File: src/rtl/vdp_timing_pkg.sv
// vdp_timing_pkg: DOTSTATE phase codes and dot/line counter limits
// shared by the VDP timing and render stages.
package vdp_timing_pkg;

    typedef enum logic [1:0] {
        DS_P0 = 2'b00,
        DS_P1 = 2'b01,
        DS_P2 = 2'b11,
        DS_P3 = 2'b10
    } dotstate_t;

    localparam logic [8:0] COUNT_FIRST     = 9'h1F8;
    localparam logic [8:0] ACTIVE_LAST_192 = 9'd191;
    localparam logic [8:0] ACTIVE_LAST_212 = 9'd211;

    // Negative line numbers are blanking; the window starts at line 0.
    function automatic logic in_window(
        input logic [8:0] yp,
        input logic       ln
    );
        logic [8:0] last;
        last = ln ? ACTIVE_LAST_212 : ACTIVE_LAST_192;
        return !yp[8] && (yp <= last);
    endfunction

endpackage

File: src/rtl/vdp_wrap_counter.sv
// vdp_wrap_counter: 9-bit two's complement counter that runs from
// COUNT_FIRST up to LAST and reloads COUNT_FIRST when enabled at LAST.
module vdp_wrap_counter
    import vdp_timing_pkg::*;
#(
    parameter int LAST = 341
) (
    input  logic       CLK21M,
    input  logic       RESET_N,
    input  logic       en,
    output logic [8:0] count,
    output logic       wrap
);

    localparam logic [8:0] LAST_V = 9'(LAST);

    assign wrap = (count == LAST_V);

    always_ff @(posedge CLK21M or negedge RESET_N) begin
        if (!RESET_N) begin
            count <= COUNT_FIRST;
        end else if (en) begin
            count <= wrap ? COUNT_FIRST : count + 9'd1;
        end
    end

endmodule

File: src/rtl/vdp_dot_timing.sv
// vdp_dot_timing: dot phase, dot/line counters and vertical window.
// Define VDP_DOT_TIMING_FIELD_EN to get a toggling FIELD output.
module vdp_dot_timing
    import vdp_timing_pkg::*;
#(
    parameter int H_LAST = 341,
    parameter int V_LAST = 264
) (
    input  logic       CLK21M,
    input  logic       RESET_N,
    input  logic       REG_R9_LN,
    output logic [1:0] DOTSTATE,
    output logic [2:0] EIGHTDOTSTATE,
    output logic [8:0] DOTCOUNTERX,
    output logic [8:0] DOTCOUNTERYP,
    output logic       BWINDOW_Y,
    output logic       LINE_START,
    output logic       FRAME_START,
    output logic       FIELD
);

    dotstate_t  state_q;
    dotstate_t  state_d;
    logic       x_en;
    logic       x_wrap;
    logic       y_en;
    logic       y_wrap;
    logic [8:0] yp_next;

    always_ff @(posedge CLK21M or negedge RESET_N) begin
        if (!RESET_N) begin
            state_q <= DS_P3;
        end else begin
            state_q <= state_d;
        end
    end

    always_comb begin
        state_d = state_q;
        unique case (state_q)
            DS_P0: state_d = DS_P1;
            DS_P1: state_d = DS_P2;
            DS_P2: state_d = DS_P3;
            DS_P3: state_d = DS_P0;
        endcase
    end

    always_comb begin
        DOTSTATE = state_q;
    end

    assign x_en = (state_q == DS_P2);
    assign y_en = x_en && x_wrap;

    vdp_wrap_counter #(
        .LAST    (H_LAST)
    ) u_cnt_x (
        .CLK21M  (CLK21M),
        .RESET_N (RESET_N),
        .en      (x_en),
        .count   (DOTCOUNTERX),
        .wrap    (x_wrap)
    );

    vdp_wrap_counter #(
        .LAST    (V_LAST)
    ) u_cnt_yp (
        .CLK21M  (CLK21M),
        .RESET_N (RESET_N),
        .en      (y_en),
        .count   (DOTCOUNTERYP),
        .wrap    (y_wrap)
    );

    assign yp_next = y_wrap ? COUNT_FIRST : DOTCOUNTERYP + 9'd1;

    // EIGHTDOTSTATE trails DOTCOUNTERX[2:0] by one clock on purpose.
    always_ff @(posedge CLK21M or negedge RESET_N) begin
        if (!RESET_N) begin
            EIGHTDOTSTATE <= 3'd0;
        end else if (state_q == DS_P3) begin
            EIGHTDOTSTATE <= DOTCOUNTERX[2:0];
        end
    end

    always_ff @(posedge CLK21M or negedge RESET_N) begin
        if (!RESET_N) begin
            BWINDOW_Y   <= 1'b0;
            LINE_START  <= 1'b0;
            FRAME_START <= 1'b0;
        end else begin
            LINE_START  <= y_en;
            FRAME_START <= y_en && y_wrap;
            if (y_en) begin
                BWINDOW_Y <= in_window(yp_next, REG_R9_LN);
            end
        end
    end

`ifdef VDP_DOT_TIMING_FIELD_EN
    always_ff @(posedge CLK21M or negedge RESET_N) begin
        if (!RESET_N) begin
            FIELD <= 1'b0;
        end else if (y_en && y_wrap) begin
            FIELD <= ~FIELD;
        end
    end
`else
    assign FIELD = 1'b0;
`endif

endmodule

File: config.mk
export PLATFORM = ihp-sg13g2
export DESIGN_NAME = vdp_dot_timing
export DESIGN_NICKNAME = d
export VERILOG_FILES = /design/src/rtl/vdp_timing_pkg.sv /design/src/rtl/vdp_wrap_counter.sv /design/src/rtl/vdp_dot_timing.sv
export SDC_FILE = /design/constraint.sdc
export NUM_CORES = 1
export LEC_CHECK = 0
export BUFFER_PORTS_ARGS = -buffer_cell sg13g2_buf_2
export CAP_MARGIN = 20
export CORE_MARGIN = 24
export CORE_UTILIZATION = 48
export CTS_CLUSTER_DIAMETER = 40
export DETAILED_ROUTE_END_ITERATION = 12
export GPL_TIMING_DRIVEN = 0
export PLACE_DENSITY = 0.81
export SETUP_SLACK_MARGIN = 0.02
export SLEW_MARGIN = 25
export SYNTH_ARGS = -nofsm -noshare
export SYNTH_HDL_FRONTEND = slang
export SYNTH_SLANG_ARGS = --single-unit
File: constraint.sdc
create_clock -name CLK21M -period 1.5 [get_ports CLK21M]
set_clock_uncertainty 0.05 [all_clocks]
set_input_delay 0.225 -clock CLK21M [delete_from_list [all_inputs] [get_ports CLK21M]]
set_output_delay 0.225 -clock CLK21M [all_outputs]
set_load 0.1 [all_outputs]
# Word-level counts from Yosys, hierarchy flattened
# Cells that the tools add are included.
# Widths: inputs -> output; s select.
[classes]
magnitude_cmp = 1
mux = 4
eq_ne = 5
addsub = 2
n_reduce_logical = 5
[ops]
columns = ["operator", "count"]
rows = [
  ["$add 9x1->9 const B", 2],
  ["$eq 9x9->1 const B", 2],
  ["$mux 9", 2],
  ["$le 9x8->1", 1],
  ["$pmux 2 s4", 1],
  ["$mux 7", 1],
  ["$eq 2x2->1 const B", 2],
  ["$logic_and 1x1->1", 3],
  ["$eq 2x1->1 const B", 1],
  ["$logic_not 2->1", 1],
  ["$logic_not 1->1", 1],
]
[word_totals]
inputBits = 3
ff_bits = 26
wordCells = 24
output_inout_bits = 27

# Depth between registers and ports, before layout
# Gate-level depths: netlist (run 1).
[depth]
word_depth = 4
mapped_depth = 7

# By module
# From an unflattened synthesis (run 1), not the netlist that was laid out.
[unflattened]
cells_unflattened = 139
area_unflattened_um2 = 2367.6
[by_module_without_submodules]
columns = ["module", "cells_each", "area_per_inst_um2", "instances"]
rows = [
  ["vdp_wrap_counter (u_cnt_yp)", 52, 865.4, 1],
  ["vdp_wrap_counter (u_cnt_x)", 50, 825.5, 1],
  ["vdp_dot_timing", 37, 676.7, 1],
]

# Least setup slack after synthesis (run 1)
# OpenSTA, ideal clock, no wires.
[synth_path]
kind = "flip-flop to flip-flop"
start = "register u_cnt_yp.count[0]"
end = "register BWINDOW_Y"
setup_time_ns = 0.125
n_path_buf = 0
stages_incl_launch_ff = 6
period_less_slack_ns = 1.547
arrival_ns = 1.371
setup_slack_ns = -0.047
cell_sequence = "dfrbpq_1 > nand3_1 > nor4_1 > mux2_1 > nor4_1 > o21ai_1"
[synth_between]
elab_chain_cells = 4
[synth_rtl]
columns = ["element", "line_no", "rtl"]
rows = [
  ["start, declared", "vdp_wrap_counter.sv:11", "output logic [8:0] count,"],
  ["start signal, assigned", "vdp_wrap_counter.sv:23", "count <= wrap ? COUNT_FIRST : count + 9'd1;"],
  ["$add 9x1->9 / $eq 9x9->1 (equally long branches)", "vdp_dot_timing.sv:75, vdp_wrap_counter.sv:17", ""],
  ["$mux 9 (*)", "vdp_dot_timing.sv:75", "assign yp_next = y_wrap ? COUNT_FIRST : DOTCOUNTERYP + 9'd1;"],
  ["$le 9x8->1 / $logic_not 1->1 (equally long branches)", "vdp_timing_pkg.sv:23", "return !yp[8] && (yp <= last);"],
  ["$logic_and 1x1->1 (*)", "vdp_timing_pkg.sv:23", ""],
  ["end signal, assigned", "vdp_dot_timing.sv:95", "BWINDOW_Y <= in_window(yp_next, REG_R9_LN);"],
  ["end, declared", "vdp_dot_timing.sv:16", "output logic BWINDOW_Y,"],
]
# Mark *: on every way between the ends. The rest lies on a longest branch, timed or not.
# A chain may end at the register's enable or synchronous reset.

# Worst setup path after layout (run 1)
[layout_path]
start = "register u_cnt_x.count[3]"
end = "register u_cnt_yp.count[2]"
[layout_between]
elab_chain_cells = 2
[layout_rtl]
columns = ["element", "line_no", "rtl"]
rows = [
  ["start, declared", "vdp_wrap_counter.sv:11", ""],
  ["start signal, assigned", "vdp_wrap_counter.sv:23", ""],
  ["$eq 9x9->1", "vdp_wrap_counter.sv:17", "assign wrap = (count == LAST_V);"],
  ["$logic_and 1x1->1", "vdp_dot_timing.sv:53", "assign y_en = x_en && x_wrap;"],
  ["net u_cnt_yp.en", "vdp_wrap_counter.sv:10", "input logic en,"],
]
# The timed path passes the listed nets, and every way through them passes these cells.

==> flow_summary_export.csv, run 1 <==
group,metric,value,unit
drt,vias_per_cell,5.96,
power_and_ir_drop,power_frac_clock,20.0,%
synthesis,yosysSeqAreaShare,56.3,%
timing,fmax,0.725,GHz
synthesis,avgSynthCellArea,17.8,µm²
finish,antennaDiodeCount,0,
synthesis,yosys.area.top_type_share,56.3,%
run,drv_cap,0,
power_and_ir_drop,intPower,0.000971,W
finish,fill_cells,227,
timing,drv_fanout,0,
drt,wl_metal3,1970,µm
setup_path,crit_top_cell,"buf_2",
global_routing,grt_pass1_wl,6820,µm
finish,layout_commonest_cell,"buf_2",
drt,ant_nets,0,
setup_path,crit_path_max_fanout,8,
placed_design,place_area,2560,µm²
setup_path,cpPeakStageDelay,240,ps
synthesis,syn-cell-area,2260,µm²
power_and_ir_drop,switching_power,0.000162,W
placed_design,dp.cells,161,
placed_design,gp_congestion,0.519,
finish,multiInputGateArea,855,µm²
power_and_ir_drop,vdd_ir_drop_max,3.99,mV
finish,fin_area,2640,µm²
die,ioPinCount,30,
die,num_tap_cells,0,
finish,final_cells,170,
worst_hold_path,hp-class,"reg -> reg",
global_routing,grt_usage,4.47,%
finish,fin_nets,172,
die,fp.dieH,117,µm
finish,areaGrowthSynthToFinish,16.7,%
drt,drt_iter0_drc,59,
synthesis,yosysWarnings,1,
placed_design,port_buffers,28,
die,die_area,13600,µm²
clocking,cts_root_buf,"buf_2",
power_and_ir_drop,p_total,0.00113,W
clocking,clkSinkCount,26,
timing,setup_viol,0,
finish,register_area,1280,µm²
drt,wl_per_cell,24.3,µm
drt,highest_layer,"Metal4",
timing,tightest_slew,437,ps
power_and_ir_drop,swShare,14.3,%
drt,wl,4130,µm
timing,finalCritPeriodShare,92.0,%
synthesis,synth.distinct_cells,26,
placed_design,dp_hpwl,3300,µm
synthesis,ys_ff_latch,26,
drt,wl_metal4,52,µm
clocking,numCtsBuffers,5,
timing,relSlewSlack,82.6,%
timing,hold_viol,0,
timing,slew_viol_final,0,
synthesis,synthTopCellsByArea,"dfrbpq_1 56%, xnor2_1 6.4%, mux2_1 4.0%",
setup_path,crit_chain,"nor2b_1 -> nand3_1 -> or3_2 -> buf_8 -> buf_2 -> inv_2 -> buf_2 -> nand2_1 -> xnor2_1",
drt,wl_metal2,2110,µm
setup_path,start_kind,"register",
clocking,clk_pin_slew,80,ps
outcome,status,"finished, final reports clean",
setup_path,worstPathRequired,1540,ps
global_routing,grt_max_degree,9,
timing,fin_crit,1380,ps
finish,layout-drive-gt1-share,25.3,%
clocking,clk_latency,210,ps
synthesis,synthesis.nets,130,
die,start_util,51.3,%
clocking,cts_tree,"built",
setup_path,slowest_stage,"dfrbpq_1",
die,core,4410,µm²
clocking,cts_buffer_depth,2,
global_routing,grt-ovfl-total,0,
drt,vias,1014,
power_and_ir_drop,p_leak,125,nW
drt,drc,0,
setup_path,end_kind,"register",
drt,first_pass_iters,4,
power_and_ir_drop,power.density,429,nW/µm²
finish,fin_util,59.9,%
power_and_ir_drop,power_frac_comb,1.6,%
setup_path,critical_path_class,"reg -> reg",
finish,layout_common_cells,"35 x buf_2, 23 x dfrbpq_1, 17 x inv_1",
power_and_ir_drop,seq_power_share,78.4,%
timing,holdWs,209,ps
die,rows,17,
clocking,cts_max_level,2,
synthesis,yosysTopAreaCell,"dfrbpq_1",
synthesis,synth_cells,127,
setup_path,critical_path_arrival,1420,ps
timing,rsz0062_at_grt,"no",
global_routing,antenna_found_initial,0,
die,fp.dieW,117,µm
global_routing,grt_pass1_vias,1080,
[registers in the layout, summed over array words and instances (netlist names)]
| name | count |
|---|---|
| BWINDOW_Y | 1 |
| LINE_START | 1 |
| u_cnt_yp.count | 9 |
| FRAME_START | 1 |
| EIGHTDOTSTATE | 3 |
| u_cnt_x.count | 9 |
| DOTSTATE | 2 |
[cells by family (layout without fill, tap and decap cells)]
kind of cell,count (synthesis),in the layout,synth area share (%)
XOR/XNOR,11,11,7.06
AO/OA/AOI/OAI,13,13,5.21
other,1,1,0.321
flip-flops,26,26,56.3
buffers and inverters,19,62,5.61
multiplexers,5,5,4.01
AND/OR/NAND/NOR,52,52,21.5
[cells in the mapped netlist (all sizes together)]
| master | n |
|---|---|
| nor4 | 4 |
| nand4 | 3 |
| buf | 3 |
| a21oi | 3 |
| or4 | 1 |
| and3 | 3 |
| or3 | 1 |
| o21ai | 10 |
| xor2 | 1 |
| mux2 | 5 |
| and2 | 2 |
| tielo | 1 |
| nand2b | 3 |
| inv | 16 |
| nand3b | 2 |
| nor2b | 2 |
| nor3 | 4 |
| xnor2 | 10 |
| dfrbpq | 26 |
| nand3 | 6 |
| nor2 | 11 |
| nand2 | 10 |
[path summary, 6_finish.rpt]
path | startpoint | to | slack (ps) | cells after the start
min in group asynchronous | RESET_N | u_cnt_yp.count[7]$_DFFE_PN1P_ | 280 | 2
setup / recovery | u_cnt_x.count[3]$_DFFE_PN1P_ | u_cnt_yp.count[2]$_DFFE_PN0P_ | 120 | 9
hold / removal | DOTSTATE[1]$_DFF_PN1_ | DOTSTATE[0]$_DFF_PN0_ | 210 | 0
max in group asynchronous | RESET_N | EIGHTDOTSTATE[2]$_DFFE_PN0P_ | 750 | 3
hold reg to reg | DOTSTATE[1]$_DFF_PN1_ | DOTSTATE[0]$_DFF_PN0_ | 210 | 0
setup reg to reg | u_cnt_x.count[3]$_DFFE_PN1P_ | u_cnt_yp.count[2]$_DFFE_PN0P_ | 120 | 9
[power by group through the flow]
stage / clock network, W / registers, W / logic [W]
floorplan: 0 / 0.000908 / 0.00000575
global placement: 0 / 0.000907 / 0.0000160
detailed placement: 0 / 0.000908 / 0.0000184
CTS: 0.000232 / 0.000888 / 0.0000183
global route: 0.000261 / 0.000885 / 0.0000201
finish: 0.000226 / 0.000888 / 0.0000182
[timing repair]
item                       CTS  global route
pin swaps                    1             0
gates resized for setup      1             2
setup buffers                1             0
setup endpoints to repair    3             2
hold buffers                 0             0
[layer usage]
layer	vias to the layer above	GRT usage, %
Metal4	0	0
Metal1	524	-
Metal2	476	10.6
Metal3	14	7.59
Metal5	-	0
[layout make-up]
cell class	count	share of cell area (%)
Buffer	3	1.44
Clock buffer	6	1.99
Clock inverter	2	0.412
Inverter	16	3.37
Multi-Input combinational cell	81	32.4
Sequential cell	26	48.5
Tie cell	1	0.275
Timing Repair Buffer	35	11.7
[worst max-delay path, delay by kind of cell (launching register included)]
family	cells	cell delay (ps)
flops	1	240
buf+inv	4	380
xor+xnor	1	100
simple gates	4	490
[metrics by stage]
step           worst slack [ps]  TNS, ps
6_report                    121        0
5_1_grt                    21.6        0
4_1_cts                    52.4        0
3_5_place_dp              -44.1    -80.2
3_3_place_gp                205        0
2_1_floorplan             -31.6    -31.6
(Power assumes the default switching activity.)
==> inputs of run 2 (changes only) <==
Settings changed: BUFFER_PORTS_ARGS -buffer_cell sg13g2_buf_2 to default, DONT_BUFFER_PORTS from default to 1, PLACE_DENSITY 0.81 to 0.74.
Clock period 1.5 ns to 1.6 ns, I/O delays scaled along.
==> flow_summary_export.csv, run 2 (synthesis gave the netlist of run 1 again) <==
group,metric,value,unit
setup_path,worstPathRequired,1630,ps
die,die_area,13600,µm²
timing,hold_viol,0,
finish,layout_commonest_cell,"dfrbpq_1",
power_and_ir_drop,p_total,0.00103,W
timing,setup_ws,100,ps
timing,slew_viol_final,0,
global_routing,grt_max_degree,27,
outcome,status,"finished, final reports clean",
setup_path,critical_path_class,"reg -> reg",
clocking,numCtsBuffers,5,
clocking,clkSinkCount,26,
timing,setup_viol,0,
power_and_ir_drop,p_leak,135,nW
die,fp.dieH,117,µm
timing,drv_fanout,0,
setup_path,critical_path_arrival,1530,ps
die,start_util,51.3,%
drt,ant_nets,0,
setup_path,crit_path_max_fanout,7,
drt,vias_per_cell,6.27,
placed_design,place_ws,-390,ps
die,rows,17,
die,fp.dieW,117,µm
finish,fill_cells,249,
global_routing,grt_usage,4.06,%
finish,fin_nets,141,
placed_design,gp_congestion,0.499,
global_routing,antenna_found_initial,0,
timing,rsz0062_at_grt,"yes",
die,core,4410,µm²
clocking,cts_tree,"built",
drt,drc,0,
placed_design,dp_hpwl,2900,µm
run,drv_cap,0,
finish,antennaDiodeCount,0,
drt,vias,865,
finish,layout_common_cells,"20 x dfrbpq_1, 14 x inv_1",
drt,wl_per_cell,27.0,µm
power_and_ir_drop,power.density,432,nW/µm²
clocking,clk_pin_slew,70,ps
die,ioPinCount,30,
worst_hold_path,hp-class,"in -> async",
clocking,cts_max_level,2,
die,num_tap_cells,0,
finish,fin_util,54.1,%
drt,first_pass_iters,4,
global_routing,grt_pass1_vias,924,
placed_design,port_buffers,0,
timing,finalCritPeriodShare,93.7,%
timing,fmax,0.667,GHz
finish,areaGrowthSynthToFinish,5.45,%
clocking,cts_root_buf,"buf_2",
global_routing,grt_pass1_wl,6030,µm
timing,fin_crit,1500,ps
finish,layout-drive-gt1-share,16.7,%
global_routing,grt-ovfl-total,0,
drt,wl,3730,µm
power_and_ir_drop,vdd_ir_drop_max,2.62,mV
timing,tightest_slew,480,ps
timing,relSlewSlack,80.9,%
finish,largestRegisters,"u_cnt_x.count x9, u_cnt_yp.count x9, EIGHTDOTSTATE x3",
drt,drt_iter0_drc,47,
clocking,clk_latency,200,ps
setup_path,start_kind,"register",
setup_path,end_kind,"register",
clocking,cts_buffer_depth,2,
## run 2: power breakdown
part	internal (W)	total, W	switching [W]
sequential	0.000836	0.000836	0
clock	0.0000665	0.000190	0.000124
combinational	0.000000777	0.00000554	0.00000475
## run 2: final timing paths
| path | end | slack [ps] | start | cells after the start |
|---|---|---|---|---|
| worst max-delay path | BWINDOW_Y$_DFFE_PN0P_ | 100 | u_cnt_yp.count[0]$_DFFE_PN0P_ | 5 |
| worst min-delay path | u_cnt_yp.count[3]$_DFFE_PN1P_ | 80 | RESET_N | 0 |
| worst max register to register | BWINDOW_Y$_DFFE_PN0P_ | 100 | u_cnt_yp.count[0]$_DFFE_PN0P_ | 5 |
| worst min register to register | DOTSTATE[0]$_DFF_PN0_ | 200 | DOTSTATE[1]$_DFF_PN1_ | 0 |
| max in group asynchronous | EIGHTDOTSTATE[1]$_DFFE_PN0P_ | 1390 | RESET_N | 0 |
| min in group CLK21M | DOTSTATE[0]$_DFF_PN0_ | 200 | DOTSTATE[1]$_DFF_PN1_ | 0 |
## run 2: layout make-up
cell class	count	area, µm²	area share [%]
repair buffers	4	39.9	1.67
tie cells	1	7.26	0.304
plain buffers	3	38.1	1.60
inverters	16	94.3	3.95
clock buffers	5	45.4	1.90
clock inverters	2	10.9	0.456
flip-flops and latches	26	1280	53.8
multi-input cells	81	865	36.3
## run 2: stage by stage
step / TNS [ps] / cell area, µm² / cells / hold WS, ps
global route: 0 / 2390 / 138 / 55.8
global placement: -465 / 2260 / 127 / 179
finish: 0 / 2390 / 138 / 77.7
CTS: 0 / 2370 / 137 / 87.1
floorplan: 0 / 2260 / 127 / 169
detailed placement: -3330 / 2280 / 129 / 183
## run 2: routing by layer
layer   wire length (µm)  part of all wire (%)  global-route usage, %  vias to the layer above
Metal3              1660                    44                   6.29                       18
Metal2              2020                    54                   10.4                      390
Metal1                 -                     -                      -                      457
Metal4                50                   1.3                      0                        0
Metal5                 0                     0                      0                        -
## run 2: repair_timing
item | 4_1_cts | 5_1_grt
setup buffers | 1 | 1
hold buffers | 0 | 0
pin swaps | 1 | 1
endpoints found under the setup margin | 18 | 5
resized for setup | 10 | 2
## run 2: worst max-delay path, stage by stage, from the launching register on
cell	delay, ps
dfrbpq_2	380
nand3_1	240
nor4_2	230
mux2_1	220
nor4_1	160
o21ai_1	100
